## src/rtl/fifo_rd_stream.sv

```systemverilog
// Drains a synchronous read-latency-1 FIFO into a valid/ready stream with m_last packet framing.
// Optional macro FIFO_RD_STREAM_WORD_CNT_EN enables the 16-bit accepted-word counter on word_cnt.
module fifo_rd_stream #(
  parameter int WIDTH   = 8,
  parameter int PKT_LEN = 16
) (
  input  logic             clk,
  input  logic             rst,
  input  logic             fifo_empty,
  output logic             fifo_rd_en,
  input  logic [WIDTH-1:0] fifo_dout,
  output logic             m_valid,
  input  logic             m_ready,
  output logic [WIDTH-1:0] m_data,
  output logic             m_last,
  output logic [15:0]      word_cnt
);

  localparam logic [15:0] LAST_IDX = 16'(PKT_LEN - 1);

  logic [WIDTH-1:0] buf_q [2];
  logic [WIDTH-1:0] buf_d [2];
  logic [1:0]       occ_q, occ_d;
  logic             inflight_q;
  logic [15:0]      pkt_idx_q, pkt_idx_d;
  logic             pop;
  logic [1:0]       committed;

  assign m_valid = ~rst & (occ_q != 2'd0);
  assign pop     = m_valid & m_ready;
  assign m_data  = buf_q[0];
  assign m_last  = m_valid & (pkt_idx_q == LAST_IDX);

  // Slots already owned by buffered or in-flight words once this cycle's pop leaves.
  assign committed  = occ_q + {1'b0, inflight_q} - {1'b0, pop};
  assign fifo_rd_en = ~rst & ~fifo_empty & (committed < 2'd2);

  // NOTE: combinational next-state uses blocking '=' with every output defaulted first,
  // so the later in-flight write sees the post-pop occupancy and no latch is inferred.
  always_comb begin
    buf_d     = buf_q;
    occ_d     = occ_q;
    pkt_idx_d = pkt_idx_q;
    if (pop) begin
      buf_d[0]  = buf_q[1];
      occ_d     = occ_q - 2'd1;
      pkt_idx_d = (pkt_idx_q == LAST_IDX) ? 16'd0 : pkt_idx_q + 16'd1;
    end
    if (inflight_q) begin
      buf_d[occ_d[0]] = fifo_dout;
      occ_d           = occ_d + 2'd1;
    end
  end

  always_ff @(posedge clk) begin
    if (rst) begin
      occ_q      <= 2'd0;
      inflight_q <= 1'b0;
      pkt_idx_q  <= 16'd0;
    end else begin
      occ_q      <= occ_d;
      inflight_q <= fifo_rd_en;
      pkt_idx_q  <= pkt_idx_d;
    end
  end

  // NOTE: data storage is deliberately not reset; occ_q alone decides which entries are live.
  always_ff @(posedge clk) begin
    buf_q <= buf_d;
  end

`ifdef FIFO_RD_STREAM_WORD_CNT_EN
  logic [15:0] word_cnt_q;

  always_ff @(posedge clk) begin
    if (rst)      word_cnt_q <= 16'd0;
    else if (pop) word_cnt_q <= word_cnt_q + 16'd1;
  end

  assign word_cnt = rst ? 16'd0 : word_cnt_q;
`else
  assign word_cnt = 16'd0;
`endif

endmodule
```

## config.mk

```make
export PLATFORM = asap7
export DESIGN_NAME = fifo_rd_stream
export DESIGN_NICKNAME = d
export VERILOG_FILES = /design/src/rtl/fifo_rd_stream.sv
export SDC_FILE = /design/constraint.sdc
export NUM_CORES = 1
export LEC_CHECK = 0
export ABC_AREA = 1
export BUFFER_PORTS_ARGS = -buffer_cell BUFx2_ASAP7_75t_R
export CORE_MARGIN = 2
export CORE_UTILIZATION = 48
export CORNER = BC
export DETAILED_ROUTE_END_ITERATION = 16
export PLACE_DENSITY_LB_ADDON = 0.1
export SYNTH_ARGS = -nofsm -noshare
export SYNTH_HDL_FRONTEND = slang
export SYNTH_SLANG_ARGS = --single-unit
```

## constraint.sdc

```tcl
# times in ps, capacitances in fF
create_clock -name clk -period 550 [get_ports clk]
set_input_delay 55 -clock clk [delete_from_list [all_inputs] [get_ports clk]]
set_output_delay 55 -clock clk [all_outputs]
set_load 5 [all_outputs]
```

## asap7_excerpts/config.mk

```make
# Excerpt of asap7/config.mk
# A value set with ?= is a default, which the design's own settings replace.
export DONT_USE_CELLS          = *x1p*_ASAP7* *xp*_ASAP7*
export DONT_USE_CELLS          += SDF* ICG*
export PLACE_DENSITY ?= 0.60
export MIN_ROUTING_LAYER       ?= M2
export MIN_CLK_ROUTING_LAYER   ?= M4
export MAX_ROUTING_LAYER       ?= M7
```

## asap7_excerpts/tech.lef

```lef
# Excerpt of asap7/lef/asap7_tech_1x_201209.lef
LAYER M1
  TYPE ROUTING ;
  DIRECTION VERTICAL ;
  PITCH 0.036 ;
  WIDTH 0.018 ;
END M1
LAYER M2
  TYPE ROUTING ;
  DIRECTION HORIZONTAL ;
  WIDTH 0.018 ;
  PITCH 0.045 0.036 ;
END M2
LAYER M3
  TYPE ROUTING ;
  DIRECTION VERTICAL ;
  PITCH 0.036 ;
  WIDTH 0.018 ;
END M3
LAYER M4
  TYPE ROUTING ;
  DIRECTION HORIZONTAL ;
  PITCH 0.048 ;
  WIDTH 0.024 ;
END M4
LAYER M5
  TYPE ROUTING ;
  DIRECTION VERTICAL ;
  PITCH 0.048 ;
  WIDTH 0.024 ;
END M5
LAYER M6
  TYPE ROUTING ;
  DIRECTION HORIZONTAL ;
  PITCH 0.064 ;
  WIDTH 0.032 ;
END M6
LAYER M7
  TYPE ROUTING ;
  DIRECTION VERTICAL ;
  PITCH 0.064 ;
  WIDTH 0.032 ;
  TYPE ROUTING ;
  DIRECTION VERTICAL ;
END M7
# Excerpt of asap7/lef/asap7sc7p5t_28_R_1x_220121a.lef
SITE asap7sc7p5t
  CLASS CORE ;
  SIZE 0.054 BY 0.270 ;
END asap7sc7p5t
```

## asap7_excerpts/setRC.tcl

```tcl
# Excerpt of asap7/setRC.tcl
# kohm/um and fF/um, for estimates until the routed wires are extracted.
set_layer_rc -layer M2 -resistance 4.62311E-02 -capacitance 1.84542E-01
set_layer_rc -layer M3 -resistance 3.63251E-02 -capacitance 1.53955E-01
set_layer_rc -layer M4 -resistance 2.03083E-02 -capacitance 1.89434E-01
set_layer_rc -layer M5 -resistance 1.93005E-02 -capacitance 1.71593E-01
set_layer_rc -layer M6 -resistance 1.18619E-02 -capacitance 1.76146E-01
set_layer_rc -layer M7 -resistance 1.25311E-02 -capacitance 1.47030E-01
set_wire_rc -signal -resistance 3.23151E-02 -capacitance 1.73323E-01
set_wire_rc -clock -resistance 5.13971E-02 -capacitance 1.44549E-01
```

## asap7_excerpts/cells.lib

```liberty
/* Excerpt of the cell library that the flow read, with its values unchanged. It holds, for a
   selection of cell families, the type with the most total area after synthesis of run 1. Some
   cells of the worst setup path after synthesis of run 1 are included. Some of that path's arcs
   have their delay table, in full. The other tables are samples, cut to their first index points.
   Units and nominal conditions, the same in each file, are given once. Other cells, attributes and
   tables are omitted. */
/* asap7/lib/NLDM/asap7sc7p5t_AO_RVT_FF_nldm_211120.lib.gz */
library (asap7sc7p5t_AO_RVT_FF_nldm_211120) {
  delay_model : table_lookup;
  capacitive_load_unit (1,ff);
  leakage_power_unit : "1pW";
  time_unit : "1ps";
  voltage_unit : "1V";
  input_threshold_pct_fall : 50;
  input_threshold_pct_rise : 50;
  nom_temperature : 0;
  nom_voltage : 0.77;
  output_threshold_pct_fall : 50;
  output_threshold_pct_rise : 50;
  slew_lower_threshold_pct_fall : 10;
  slew_lower_threshold_pct_rise : 10;
  slew_upper_threshold_pct_fall : 90;
  slew_upper_threshold_pct_rise : 90;
  operating_conditions (PVT_0P77V_0C) {
    process : 1;
    temperature : 0;
    voltage : 0.77;
  }
  lu_table_template (delay_template_7x7_x1) {
    variable_1 : input_net_transition;
    variable_2 : total_output_net_capacitance;
  }
  cell (AOI21x1_ASAP7_75t_R) {
    area : 0.11664;
    pin (Y) {
      direction : output;
      function : "(!A1 * !B) + (!A2 * !B)";
      max_capacitance : 23.04;
      timing () {
        related_pin : "A2";
        timing_sense : negative_unate;
        timing_type : combinational;
        cell_rise (delay_template_7x7_x1) {
          index_1 ("5, 10, 20, 40, 80, 160, 320");
          index_2 ("0.36, 0.72, 1.44, 2.88, 5.76, 11.52, 23.04");
          values ( \
            "6.61904, 7.57595, 9.43794, 13.1391, 20.4504, 35.0378, 64.2007", \
            "7.76555, 8.77546, 10.6628, 14.3608, 21.6687, 36.3202, 65.4578", \
            "9.39493, 10.5845, 12.7651, 16.7629, 24.143, 38.7732, 67.8957", \
            "11.7534, 13.1869, 15.8286, 20.4805, 28.7235, 43.594, 72.5818", \
            "15.2158, 17.0023, 20.3459, 26.1667, 36.0269, 52.7429, 82.5106", \
            "20.6427, 22.9044, 27.1395, 34.3163, 46.5634, 66.3428, 100.886", \
            "29.273, 32.1719, 37.6842, 47.0505, 62.379, 87.3435, 128.041" \
          );
        }
      }
    }
    pin (A1) {
      direction : input;
      capacitance : 1.23979;
    }
    pin (A2) {
      direction : input;
      capacitance : 1.08977;
    }
    pin (B) {
      direction : input;
      capacitance : 1.24162;
    }
  }
}
/* asap7/lib/NLDM/asap7sc7p5t_INVBUF_RVT_FF_nldm_220122.lib.gz */
library (asap7sc7p5t_INVBUF_RVT_FF_nldm_211120) {
  cell (BUFx2_ASAP7_75t_R) {
    area : 0.0729;
    leakage_power () {
      value : 86.9786;
    }
    pin (Y) {
      direction : output;
      function : "A";
      max_capacitance : 92.16;
    }
    pin (A) {
      direction : input;
      capacitance : 0.577042;
    }
  }
}
/* asap7/lib/NLDM/asap7sc7p5t_OA_RVT_FF_nldm_211120.lib.gz */
library (asap7sc7p5t_OA_RVT_FF_nldm_211120) {
  cell (OAI21x1_ASAP7_75t_R) {
    area : 0.11664;
    leakage_power () {
      value : 91.5746;
    }
    pin (Y) {
      direction : output;
      function : "(!A1 * !A2) + (!B)";
      max_capacitance : 46.08;
    }
    pin (A1) {
      direction : input;
      capacitance : 1.23921;
    }
    pin (A2) {
      direction : input;
      capacitance : 1.07892;
    }
    pin (B) {
      direction : input;
      capacitance : 1.37889;
    }
  }
}
/* asap7/lib/NLDM/asap7sc7p5t_SIMPLE_RVT_FF_nldm_211120.lib.gz */
library (asap7sc7p5t_SIMPLE_RVT_FF_nldm_250407) {
  lu_table_template (delay_template_7x7) {
    variable_1 : input_net_transition;
    variable_2 : total_output_net_capacitance;
  }
  power_lut_template (power_template_7x7) {
    variable_1 : input_transition_time;
    variable_2 : total_output_net_capacitance;
  }
  cell (NAND2x1_ASAP7_75t_R) {
    area : 0.08748;
    cell_leakage_power : 73.0228;
    leakage_power () {
      value : 73.0228;
    }
    pin (Y) {
      direction : output;
      function : "(!A) + (!B)";
      max_capacitance : 46.08;
      internal_power () {
        related_pin : "B";
        rise_power (power_template_7x7) {
          index_1 ("5, 10");
          index_2 ("0.72, 1.44, 2.88");
          values ( \
            "0.258992, 0.283162, 0.305277", \
            "0.236216, 0.257186, 0.281577" \
          );
        }
      }
    }
    pin (A) {
      direction : input;
      capacitance : 1.07898;
    }
    pin (B) {
      direction : input;
      capacitance : 1.08055;
    }
  }
  cell (NAND2x2_ASAP7_75t_R) {
    area : 0.1458;
    pin (Y) {
      direction : output;
      function : "(!A) + (!B)";
      max_capacitance : 92.16;
      timing () {
        related_pin : "B";
        timing_sense : negative_unate;
        timing_type : combinational;
        cell_fall (delay_template_7x7) {
          index_1 ("5, 10, 20, 40, 80, 160, 320");
          index_2 ("1.44, 2.88, 5.76, 11.52, 23.04, 46.08, 92.16");
          values ( \
            "5.19586, 6.74077, 9.7204, 15.5943, 27.2733, 50.5912, 97.2108", \
            "6.33679, 8.18775, 11.2237, 17.1119, 28.8092, 52.1383, 98.758", \
            "7.66387, 10.1078, 13.9841, 20.1783, 31.9038, 55.2383, 101.869", \
            "9.16517, 12.4305, 17.5801, 25.558, 38.0818, 61.4642, 108.167", \
            "10.6479, 14.888, 21.7986, 32.4248, 48.6971, 73.8867, 120.57", \
            "11.4928, 17.1735, 26.2761, 40.5253, 62.1803, 94.8745, 145.462", \
            "10.3385, 17.9382, 30.049, 48.7805, 77.8976, 121.511, 187.362" \
          );
        }
      }
    }
    pin (A) {
      direction : input;
      capacitance : 2.09909;
    }
    pin (B) {
      direction : input;
      capacitance : 2.22176;
    }
  }
  cell (NOR2x1_ASAP7_75t_R) {
    area : 0.08748;
    cell_leakage_power : 45.8729;
    leakage_power () {
      value : 45.8729;
    }
    pin (Y) {
      direction : output;
      function : "(!A * !B)";
      max_capacitance : 46.08;
    }
    pin (A) {
      direction : input;
      capacitance : 1.08944;
    }
    pin (B) {
      direction : input;
      capacitance : 1.10419;
    }
  }
  cell (NOR3x1_ASAP7_75t_R) {
    area : 0.16038;
    pin (Y) {
      direction : output;
      function : "(!A * !B * !C)";
      max_capacitance : 46.08;
      timing () {
        related_pin : "B";
        timing_sense : negative_unate;
        timing_type : combinational;
        cell_fall (delay_template_7x7) {
          index_1 ("5, 10, 20, 40, 80, 160, 320");
          index_2 ("0.72, 1.44, 2.88, 5.76, 11.52, 23.04, 46.08");
          values ( \
            "8.40637, 10.2052, 13.6794, 20.475, 33.9215, 60.7056, 114.203", \
            "9.85096, 11.6699, 15.1826, 22.0241, 35.4982, 62.2836, 115.812", \
            "12.4117, 14.5672, 18.2707, 25.1415, 38.6709, 65.4916, 119.049", \
            "15.9457, 18.6904, 23.5015, 31.4062, 45.0915, 71.9408, 125.494", \
            "20.7883, 24.4235, 30.5755, 40.8467, 57.4381, 84.9124, 138.49", \
            "27.8126, 32.4058, 40.4233, 53.8723, 75.5262, 109.448, 164.545", \
            "38.0671, 43.9657, 54.4301, 71.7294, 100.177, 144.355, 213.124" \
          );
        }
      }
    }
    pin (A) {
      direction : input;
      capacitance : 1.43523;
    }
    pin (B) {
      direction : input;
      capacitance : 1.39649;
    }
    pin (C) {
      direction : input;
      capacitance : 1.3572;
    }
  }
}
/* asap7/lib/NLDM/asap7sc7p5t_SEQ_RVT_FF_nldm_220123.lib */
library (asap7sc7p5t_SEQ_RVT_FF_nldm_220123) {
  power_lut_template (passive_power_template_7x1) {
    variable_1 : input_transition_time;
  }
  cell (DFFHQNx1_ASAP7_75t_R) {
    area : 0.2916;
    leakage_power () {
      value : 150.698;
    }
    pin (QN) {
      direction : output;
      function : "IQN";
      max_capacitance : 46.08;
    }
    pin (CLK) {
      direction : input;
      capacitance : 0.52201;
      internal_power () {
        when : "(!D * !QN)";
        fall_power (passive_power_template_7x1) {
          index_1 ("5, 10, 20");
          values ( \
            "0.729938, 0.724046, 0.718802" \
          );
        }
      }
    }
    pin (D) {
      direction : input;
      capacitance : 0.62135;
    }
    ff (IQN,IQNN) {
      clocked_on : "CLK";
      next_state : "!D";
    }
  }
}
```

# == Word level (Yosys, flattened, before mapping) ==
# Index checks and enable logic that the tools add are counted.
# word_totals
reg_bits,35
in_bits,12
# op_classes
n_eq_ne,1
bitwise_logic,8
addsub,5
muxes,8
reduce_logical,2
magnitude_cmp,3
# ops
op,count
$mux 16,2
$add 16x1->16 const B,1
$bwmux 16,1
$eq 16x4->1 const B,1
$mux 8,2
$demux 8 s1,1
$and 1x1->1,5
$mux 2,2
$add 2x1->2,1
$add 2x1->2 const B,1
$ge 2x2->1 const B,1
$lt 2x1->1 const B,1
$lt 2x2->1 const B,1
$not 1->1,2
$not 1->2,1
$reduce_bool 2->1,1
$sub 2x1->2,1
$sub 2x1->2 const B,1
$logic_and 1x1->1,1

# == Longest topological paths before layout ==
# Gate-level depths: netlist of run 1.
# depth
depth_word,11
mapped_depth,9
depth_no_buf,7

# == Least setup slack after synthesis of run 1 ==
# No wires, ideal clock.
# synth_path
kind,input-to-output
start,input rst
end,output fifo_rd_en
setup_slack_ps,283.2
arrival_ps,211.8
n_path_buf,2
stages,8
path_cell_list,BUFx6f AOI21x1 NAND2x2 BUFx6f AOI21x1 INVx1 AOI21x1 NOR3x1
# synth_between
elab_chain_cells,6
# synth_rtl
element,line,source
"start, declared",8,"input logic rst,"
$not 1->1,29,assign m_valid = ~rst & (occ_q != 2'd0);
$and 1x1->1,29,
named net m_valid,12,"output logic m_valid,"
$and 1x1->1,30,assign pop = m_valid & m_ready;
$sub 2x1->2,35,"assign committed = occ_q + {1'b0, inflight_q} - {1'b0, pop};"
$lt 2x2->1,36,assign fifo_rd_en = ~rst & ~fifo_empty & (committed < 2'd2);
$and 1x1->1,36,
"end, declared",10,"output logic fifo_rd_en,"
# The timed path passes the listed nets, and every way through them passes these cells.

# == Final worst setup path of run 1 ==
# layout_path
start,register occ_q[1]
end,output fifo_rd_en
# layout_between
elab_chain_cells,6
# layout_rtl
element,line,source
"start, declared",23,"logic [1:0] occ_q, occ_d;"
"start signal, assigned",57,occ_q <= 2'd0;
"start signal, assigned",61,occ_q <= occ_d;
$reduce_bool 2->1,29,
$and 1x1->1,29,
$and 1x1->1,30,
$sub 2x1->2 (*),35,
$lt 2x2->1 (*),36,
$and 1x1->1 (*),36,
# Every way passes the cells marked *; elsewhere a longest branch is shown, timed or not.

# == Cells and area after synthesis of run 1, for the excerpt's cell types ==
# synth_cells_by_type
cell_type,count,total_area_um2
DFFHQNx1,35,10.206
NAND2x1,31,2.712
OAI21x1,20,2.333
NOR2x1,22,1.925
BUFx2,26,1.895
AOI21x1,7,0.816
NOR3x1,3,0.481
NAND2x2,1,0.146
types not in the excerpt (17),96,8.048
all cells,241,28.562

# == Worst setup path after synthesis of run 1, arc by arc ==
# No wires, ideal clock.
# synth_path_start
kind,input-to-output
input_arrival_ps,55.0
# synth_path_arcs
cell_type,arc,edge_in_out,input_slew_ps,load_fF,cell_delay_ps
BUFx6f,A->Y,fall->fall,0.0,7.00,12.2
AOI21x1,B->Y,fall->rise,9.3,8.52,28.9
NAND2x2,B->Y,rise->fall,54.5,4.08,15.7
BUFx6f,A->Y,fall->fall,21.5,9.28,20.1
AOI21x1,A2->Y,fall->rise,11.6,6.58,24.2
INVx1,A->Y,rise->fall,45.7,1.09,11.6
AOI21x1,A2->Y,fall->rise,14.8,3.75,17.7
NOR3x1,B->Y,rise->fall,30.1,5.00,26.4
# synth_path_end
arrival_ps,211.8
required_ps,495.0
setup_slack_ps,283.2

==> results by group, run 1 <==
CTS
  • Post-cts resize count: 0
  • Worst-path clk slew: 23 ps
  • CTS Buffer Depth: 2
  • Total CTS buffers: 5
  • Postcts setup bufs: 0
  • Root buf cell: BUFx2
  • Worst-Skew Late Latency: 38 ps
  • CTS tree: built
  • Hold_buf cts: 0
  • H-tree depth: 2
  • Number of clock sinks seen by CTS: 35

Global route
  • Vias in the first global route: 1,641
  • GRT Util Overall: 0.04040
  • First-pass GRT wire length: 724 um
  • Largest net degree at the start of global routing: 18
  • Gr ovfl total: 0

Floorplanning
  • Starting density of the core: 0.5146
  • Die X-Extent: 11.71 um
  • Die ar.: 137.2 um2
  • Die Span Y: 11.71 um
  • Cell Rows: 27
  • Core Box Area: 55.51 um2
  • Io pins: 39

Power
  • Switching fraction of total power: 0.3636
  • P per Cell Area: 10,450 nW/um2
  • Pint: 203.1 uW
  • Leakage: 0.01665 uW
  • Sequential Power Share: 0.452
  • Clock Power Share: 0.190
  • P_sw: 116.0 uW
  • Logic gate share of total power: 0.358
  • Worst IR Drop VDD: 1.484 mV

Routing
  • Vias: 1,694
  • Violation count after the first detailed-route iteration: 40
  • DR pass1 iterations: 2
  • DR WL M3: 195 um
  • Final WL: 440 um
  • Final antenna-violating net count: 0
  • Vias per cell: 5.500
  • DRC: 0
  • WL M4: 38 um
  • Drt wl/cell: 1.429 um
  • M2 WL: 182 um

Placement
  • Detailed placement HPWL: 344.4 um
  • Pre-CTS WS: 232.5 ps
  • Gpl congestion: 0.5217
  • I/O Buffers: 22

Yosys
  • Syn Area/Cell: 0.1185 um2
  • Cells after synthesis: 241
  • Synth warn: 1
  • Post-synthesis sequential area ratio: 0.3573
  • Seq cells post-synth: 35
  • Library cells used by synthesis: 25
  • Mapped cell area: 28.56 um2

STA
  • Fin Clk Skew: 2.643 ps
  • Slew at the pin closest to its max-slew limit: 124.5 ps
  • Tcrit/Tclk final: 0.5943
  • Setup TNS: 0 ps
  • Worst setup margin: 223.2 ps
  • Final setup violation count: 0
  • Relative slew slack: 0.6109
  • F_max: 3060 MHz
  • Pins over their slew limit: 0
  • Unrepaired setup endpoints after global routing: no
  • Final Hold Viols: 0
  • Period minus WS final: 326.8 ps

Critical path
  • CP arrival: 272 ps
  • Critical Path RT: 495 ps
  • Worst-path fanout max: 17
  • CP Class: reg -> out
  • Crit end category: output port
  • Worst setup SP type: flop

Finish
  • Most frequent cells in the layout: INVx1 (38), DFFHQNx1 (35), NAND2x1 (31)
  • Commonest non-fill, non-tap cell in the layout: INVx1
  • Fin util: 0.5503
  • NumNets Final: 266
  • Diode count: 0
  • Sequential Area: 10.21 um2
  • Share of layout cells above drive strength 1: 0.1772
  • Area Growth Syn to Fin: 6.943%
  • Filler Cell Count: 350
  • Multi-input logic area: 13.97 um2

Worst hold path
  • Worst hold path type: in -> reg

Flow run
  • Number of max-cap violations: 0

Run status
  • Status: finished, final reports clean
## power by group through the flow
stage          clock [uW]  combinational, uW  sequential [uW]
6_report             60.6                114              144
5_1_grt              65.5                121              145
4_1_cts              62.3                116              144
3_5_place_dp            0                115              149
3_3_place_gp            0                115              149
2_1_floorplan           0                111              148
## stage by stage
stage	instance area (um2)	instances	power, uW	hold slack, ps
after floorplan	29.22	256	259.5	35.65
after global placement	29.83	301	263.6	37.13
after detailed placement	29.83	301	264.2	37.30
after CTS	30.55	308	322.7	27.46
after global routing	30.55	308	332.0	26.72
final	30.55	308	319.2	28.36
## layer usage
| layer | part of all wire | up-vias | track usage |
|---|---|---|---|
| M7 | 0 | - | 0 |
| M6 | 0 | 0 | 0 |
| M5 | 0.052 | 0 | 0.01709 |
| M4 | 0.086 | 28 | 0.01985 |
| M3 | 0.44 | 69 | 0.07586 |
| M2 | 0.41 | 853 | 0.08478 |
| M1 | - | 744 | - |
## cell families after synthesis
kind of cell / share of synthesized area
other: 0.001531
AOI/OAI and AO/OA: 0.1853
buffers and inverters: 0.1521
DFF: 0.3573
and+or+nand+nor: 0.3037
## registers in the layout, summed over array words and instances (netlist names)
name / cells
pkt_idx_q: 16
buf_q: 8
m_data: 8
occ_q: 2
inflight_q: 1
## cells in the mapped netlist (all sizes together)
cell type / count / area (um2)
AOI21: 7 / 0.8165
AOI22: 7 / 1.021
INV: 40 / 1.779
NOR2: 22 / 1.925
OA211: 1 / 0.1166
DFFHQN: 35 / 10.21
NAND2: 32 / 2.858
BUF: 31 / 2.566
AO21: 4 / 0.3499
AND3: 14 / 1.225
NAND3: 6 / 0.9623
OR4: 1 / 0.1021
TIELO: 1 / 0.04374
NOR3: 3 / 0.4811
AND2: 7 / 0.6124
OAI21: 20 / 2.333
AOI211: 2 / 0.3499
OA21: 3 / 0.3062
AND4: 3 / 0.3062
OR2: 2 / 0.2041
## worst max-delay path, cell delays in order, from the launching register on
cell      delay (ps)
DFFHQNx1          48
AOI21x1           22
NAND2x2           25
AOI21x1           58
NOR3x1            43
NOR3x1            12
BUFx2             22
## final timing paths
| kind | start | endpoint | slack, ps | cells after the start |
|---|---|---|---|---|
| worst max register to register | occ_q[1] | buf_q[7] | 322 | 6 |
| worst min register to register | buf_q[7] | buf_q[7] | 38 | 1 |
| worst min-delay path | fifo_dout[4] | buf_q[4] | 28 | 3 |
| worst max-delay path | occ_q[1] | fifo_rd_en | 223 | 6 |
## final cells by class
cell class              count  area share
clock buffers               7     0.02339
inverters                  40     0.05823
multi-input cells         134      0.4573
flip-flops and latches     35      0.3341
well taps                  54     0.05155
tie cells                  16     0.02291
repair buffers             22     0.05251
No activity file was read; power rests on OpenSTA's default activity.
==> run 2, diff against run 1 <==
- ABC_AREA: 1 -> 0
- clock period: 550 -> 310 ps (I/O delays scaled with it)
==> results by group, run 2 <==
Power
  • Pint: 311.4 uW (was 203.1 uW)
  • P per Cell Area: 15,420 nW/um2 (was 10,450 nW/um2)
  • Leakage: 0.01603 uW (was 0.01665 uW)
  • Logic gate share of total power: 0.260 (was 0.358)
  • P_sw: 132.7 uW (was 116.0 uW)
  • Clock Power Share: 0.244 (was 0.190)
  • Worst IR Drop VDD: 2.650 mV (was 1.484 mV)
  • Sequential Power Share: 0.496 (was 0.452)
  • Switching fraction of total power: 0.2988 (was 0.3636)

Critical path
  • CP Class: reg -> out (unchanged)
  • Worst setup SP type: flop (unchanged)
  • Worst-path fanout max: 11 (was 17)
  • Crit end category: output port (unchanged)
  • R2R Path End: pkt_idx_q[9] (was buf_q[7])
  • Critical Path RT: 279 ps (was 495 ps)
  • Flop2flop setup slack: 72 ps (was 322 ps)
  • FF-to-FF path depth: 5 (was 6)
  • CP arrival: 225 ps (was 272 ps)
  • Reg2reg start: occ_q[0] (was occ_q[1])

Finish
  • Most frequent cells in the layout: DFFHQNx1 (35), BUFx2 (29), INVx1 (27) (was INVx1 (38), DFFHQNx1 (35), NAND2x1 (31))
  • Diode count: 0 (unchanged)
  • Reg with most FFs: pkt_idx_q (unchanged)
  • Commonest non-fill, non-tap cell in the layout: DFFHQNx1 (was INVx1)
  • Share of layout cells above drive strength 1: 0.2888 (was 0.1772)
  • NumNets Final: 243 (was 266)
  • Filler Cell Count: 316 (was 350)
  • Final Instance Area: 28.80 um2 (was 30.55 um2)
  • Area Growth Syn to Fin: 4.997% (was 6.943%)
  • Multi-input logic area: 12.70 um2 (was 13.97 um2)
  • Max FFs per register: 16 (unchanged)
  • Sequential Area: 10.21 um2 (unchanged)

Worst hold path
  • Hold_sp: fifo_empty (was fifo_dout[4])
  • Worst hold path type: in -> reg (unchanged)
  • Hold path depth: 2 (was 3)
  • Worst Hold Endpoint: inflight_q (was buf_q[4])

Yosys
  • Seq cells post-synth: 35 (unchanged)
  • Synth warn: 1 (unchanged)
  • Post-synth top area share: 0.3721 (was 0.3573)
  • Most common cell in the netlist: DFFHQNx1 (was INVx1)
  • Cells after synthesis: 224 (was 241)
  • Mapped cell area: 27.43 um2 (was 28.56 um2)
  • Post-synthesis adder-cell area fraction: 0 (unchanged)
  • Post-synthesis sequential area ratio: 0.3721 (was 0.3573)
  • Largest family of logic cells by synthesized area: simple AND/OR/NAND/NOR gates (unchanged)
  • Top FF cell, synth: DFFHQNx1 (unchanged)
  • XOR/XNOR Fraction of Synth Area: 0.02339 (was 0)
  • Async S/R FF share, synth: 0 (unchanged)
  • Library cells used by synthesis: 27 (was 25)
  • Synth top area cells: DFFHQNx1 (37%), BUFx2 (8.0%), AO21x1 (5.4%) (was DFFHQNx1 (36%), NAND2x1 (9.5%), OAI21x1 (8.2%))
  • Post-synthesis compound-gate area fraction: 0.2079 (was 0.1853)
  • Synth cell count leaders: DFFHQNx1 (35), BUFx2 (30), INVx1 (27) (was INVx1 (38), DFFHQNx1 (35), NAND2x1 (31))
  • Post-synth top area cell: DFFHQNx1 (unchanged)
  • Simple-Gate Fraction of Synth Area: 0.2318 (was 0.3037)
  • Syn Area/Cell: 0.1224 um2 (was 0.1185 um2)

Floorplanning
  • Cell Rows: 27 (unchanged)
  • Core Box Area: 54.72 um2 (was 55.51 um2)
  • Die Span Y: 11.56 um (was 11.71 um)
  • Starting density of the core: 0.5012 (was 0.5146)
  • Die ar.: 133.6 um2 (was 137.2 um2)
  • Io pins: 39 (unchanged)
  • Die X-Extent: 11.56 um (was 11.71 um)

Global route
  • Gr ovfl total: 0 (unchanged)
  • GRT Util Overall: 0.04703 (was 0.04040)
  • Largest net degree at the start of global routing: 20 (was 18)
  • First-pass GRT wire length: 841 um (was 724 um)
  • Vias in the first global route: 1,783 (was 1,641)

Placement
  • Gpl congestion: 0.5634 (was 0.5217)
  • Placed cell area: 28.05 um2 (was 29.83 um2)
  • Detailed placement HPWL: 381.2 um (was 344.4 um)
  • I/O Buffers: 22 (unchanged)

Routing
  • Vias: 1,900 (was 1,694)
  • Final WL: 515 um (was 440 um)
  • DR pass1 iterations: 2 (unchanged)
  • Drt wl/cell: 1.801 um (was 1.429 um)
  • DRC: 0 (unchanged)
  • Vias per cell: 6.643 (was 5.500)
  • Violation count after the first detailed-route iteration: 113 (was 40)
  • Final antenna-violating net count: 0 (unchanged)

STA
  • Tcrit/Tclk final: 0.8242
  • Slew at the pin closest to its max-slew limit: 99.46 ps (was 124.5 ps)
  • Period minus WS final: 255.5 ps
  • Fin Clk Skew: 3.410 ps (was 2.643 ps)
  • Final Hold Viols: 0 (unchanged)
  • F_max: 3914 MHz
  • Unrepaired setup endpoints after global routing: no (unchanged)
  • Final setup violation count: 0 (unchanged)
  • Setup TNS: 0 ps (unchanged)
  • Pins over their slew limit: 0 (unchanged)
  • Relative slew slack: 0.6892 (was 0.6109)

CTS
  • Post-cts resize count: 0 (unchanged)
  • Worst-path clk slew: 25 ps (was 23 ps)
  • Worst-Skew Late Latency: 38 ps (about the same)
  • H-tree depth: 2 (unchanged)
  • Hold_buf cts: 0 (unchanged)
  • CTS tree: built (unchanged)
  • Number of clock sinks seen by CTS: 35 (unchanged)
  • Total CTS buffers: 5 (unchanged)
  • CTS Buffer Depth: 2 (unchanged)
  • Root buf cell: BUFx2 (unchanged)
  • Postcts setup bufs: 0 (unchanged)

Flow run
  • Number of max-cap violations: 0 (unchanged)

Run status
  • Status: finished, final reports clean (unchanged)
run 2: changes by cell type in the layout (fill, tap and decap cells not counted), moves of 4 or more:
cell / previous run / this run
INVx1: 38 / 27
OAI21x1: 20 / 8
OR5x1: 0 / 5
AOI22x1: 7 / 0
XOR2x2: 0 / 4
OA21x2: 3 / 10
NAND3x1: 6 / 0
OA211x2: 1 / 11
NAND2x1: 31 / 6
NOR2x1: 22 / 0
OR3x1: 0 / 10
OR4x1: 1 / 13
AO21x1: 4 / 17
run 2: metal layers:
metal  wire length, um  track usage
M5                  28      0.01789
M3                 230      0.08675
M2                 208       0.1036
M7                   0            0
M6                   0            0
M4                  48      0.02214
run 2: layout make-up:
cell class	instances	share of cell area
Multi-Input combinational cell	123	0.4410
Clock buffer	8	0.02582
Tap cell	54	0.05468
Timing Repair Buffer	23	0.05873
Inverter	27	0.04101
Tie cell	16	0.02430
Sequential cell	35	0.3544
run 2: how the worst max path moves through the flow:
stage / startpoint / end / slack [ps] / cells after the start
2_1_floorplan: pkt_idx_q[0] / pkt_idx_q[10] / 114 / 6
3_3_place_gp: rst / pkt_idx_q[9] / 77 / 6
3_5_place_dp: rst / pkt_idx_q[9] / 70 / 6
4_1_cts: occ_q[0] / m_last / 57 / 4
5_1_grt: occ_q[0] / m_last / 46 / 4
6_report: occ_q[0] / m_last / 54 / 4
run 2: metrics by stage:
| stage | utilization | worst slack, ps | instances | hold slack, ps | power [uW] |
|---|---|---|---|---|---|
| after CTS | 0.5262 | 56.56 | 286 | 1.498 | 445.3 |
| final | 0.5262 | 54.49 | 286 | 2.122 | 444.2 |
| after global placement | 0.5127 | 76.78 | 278 | 45.07 | 342.4 |
| after floorplan | - | 113.6 | 239 | 28.96 | 341.5 |
| after global routing | 0.5262 | 46.03 | 286 | 0.9041 | 458.0 |
| after detailed placement | 0.5127 | 70.49 | 278 | 45.04 | 342.5 |
run 2: worst max-delay path, stage by stage (launching register included):
cell and delay [ps]:
DFFHQNx1 54, AO21x1 37, INVx1 41, AND4x1 31
BUFx2 20
run 2: power by group through the flow:
| stage | Sequential (uW) | Clock [uW] | Combinational, uW |
|---|---|---|---|
| final | 220 | 108 | 115 |
| after global routing | 222 | 115 | 121 |
| after floorplan | 226 | 0 | 115 |
| after global placement | 228 | 0 | 115 |
| after CTS | 221 | 109 | 115 |
| after detailed placement | 228 | 0 | 115 |
run 2: logic make-up (layout without fill, tap and decap cells):
logic type | count (synthesis) | in the layout
compound gates | 54 | 54
xor+xnor | 4 | 4
buf+inv | 65 | 58
flops | 35 | 35
other cells | 1 | 16
simple gates | 65 | 65
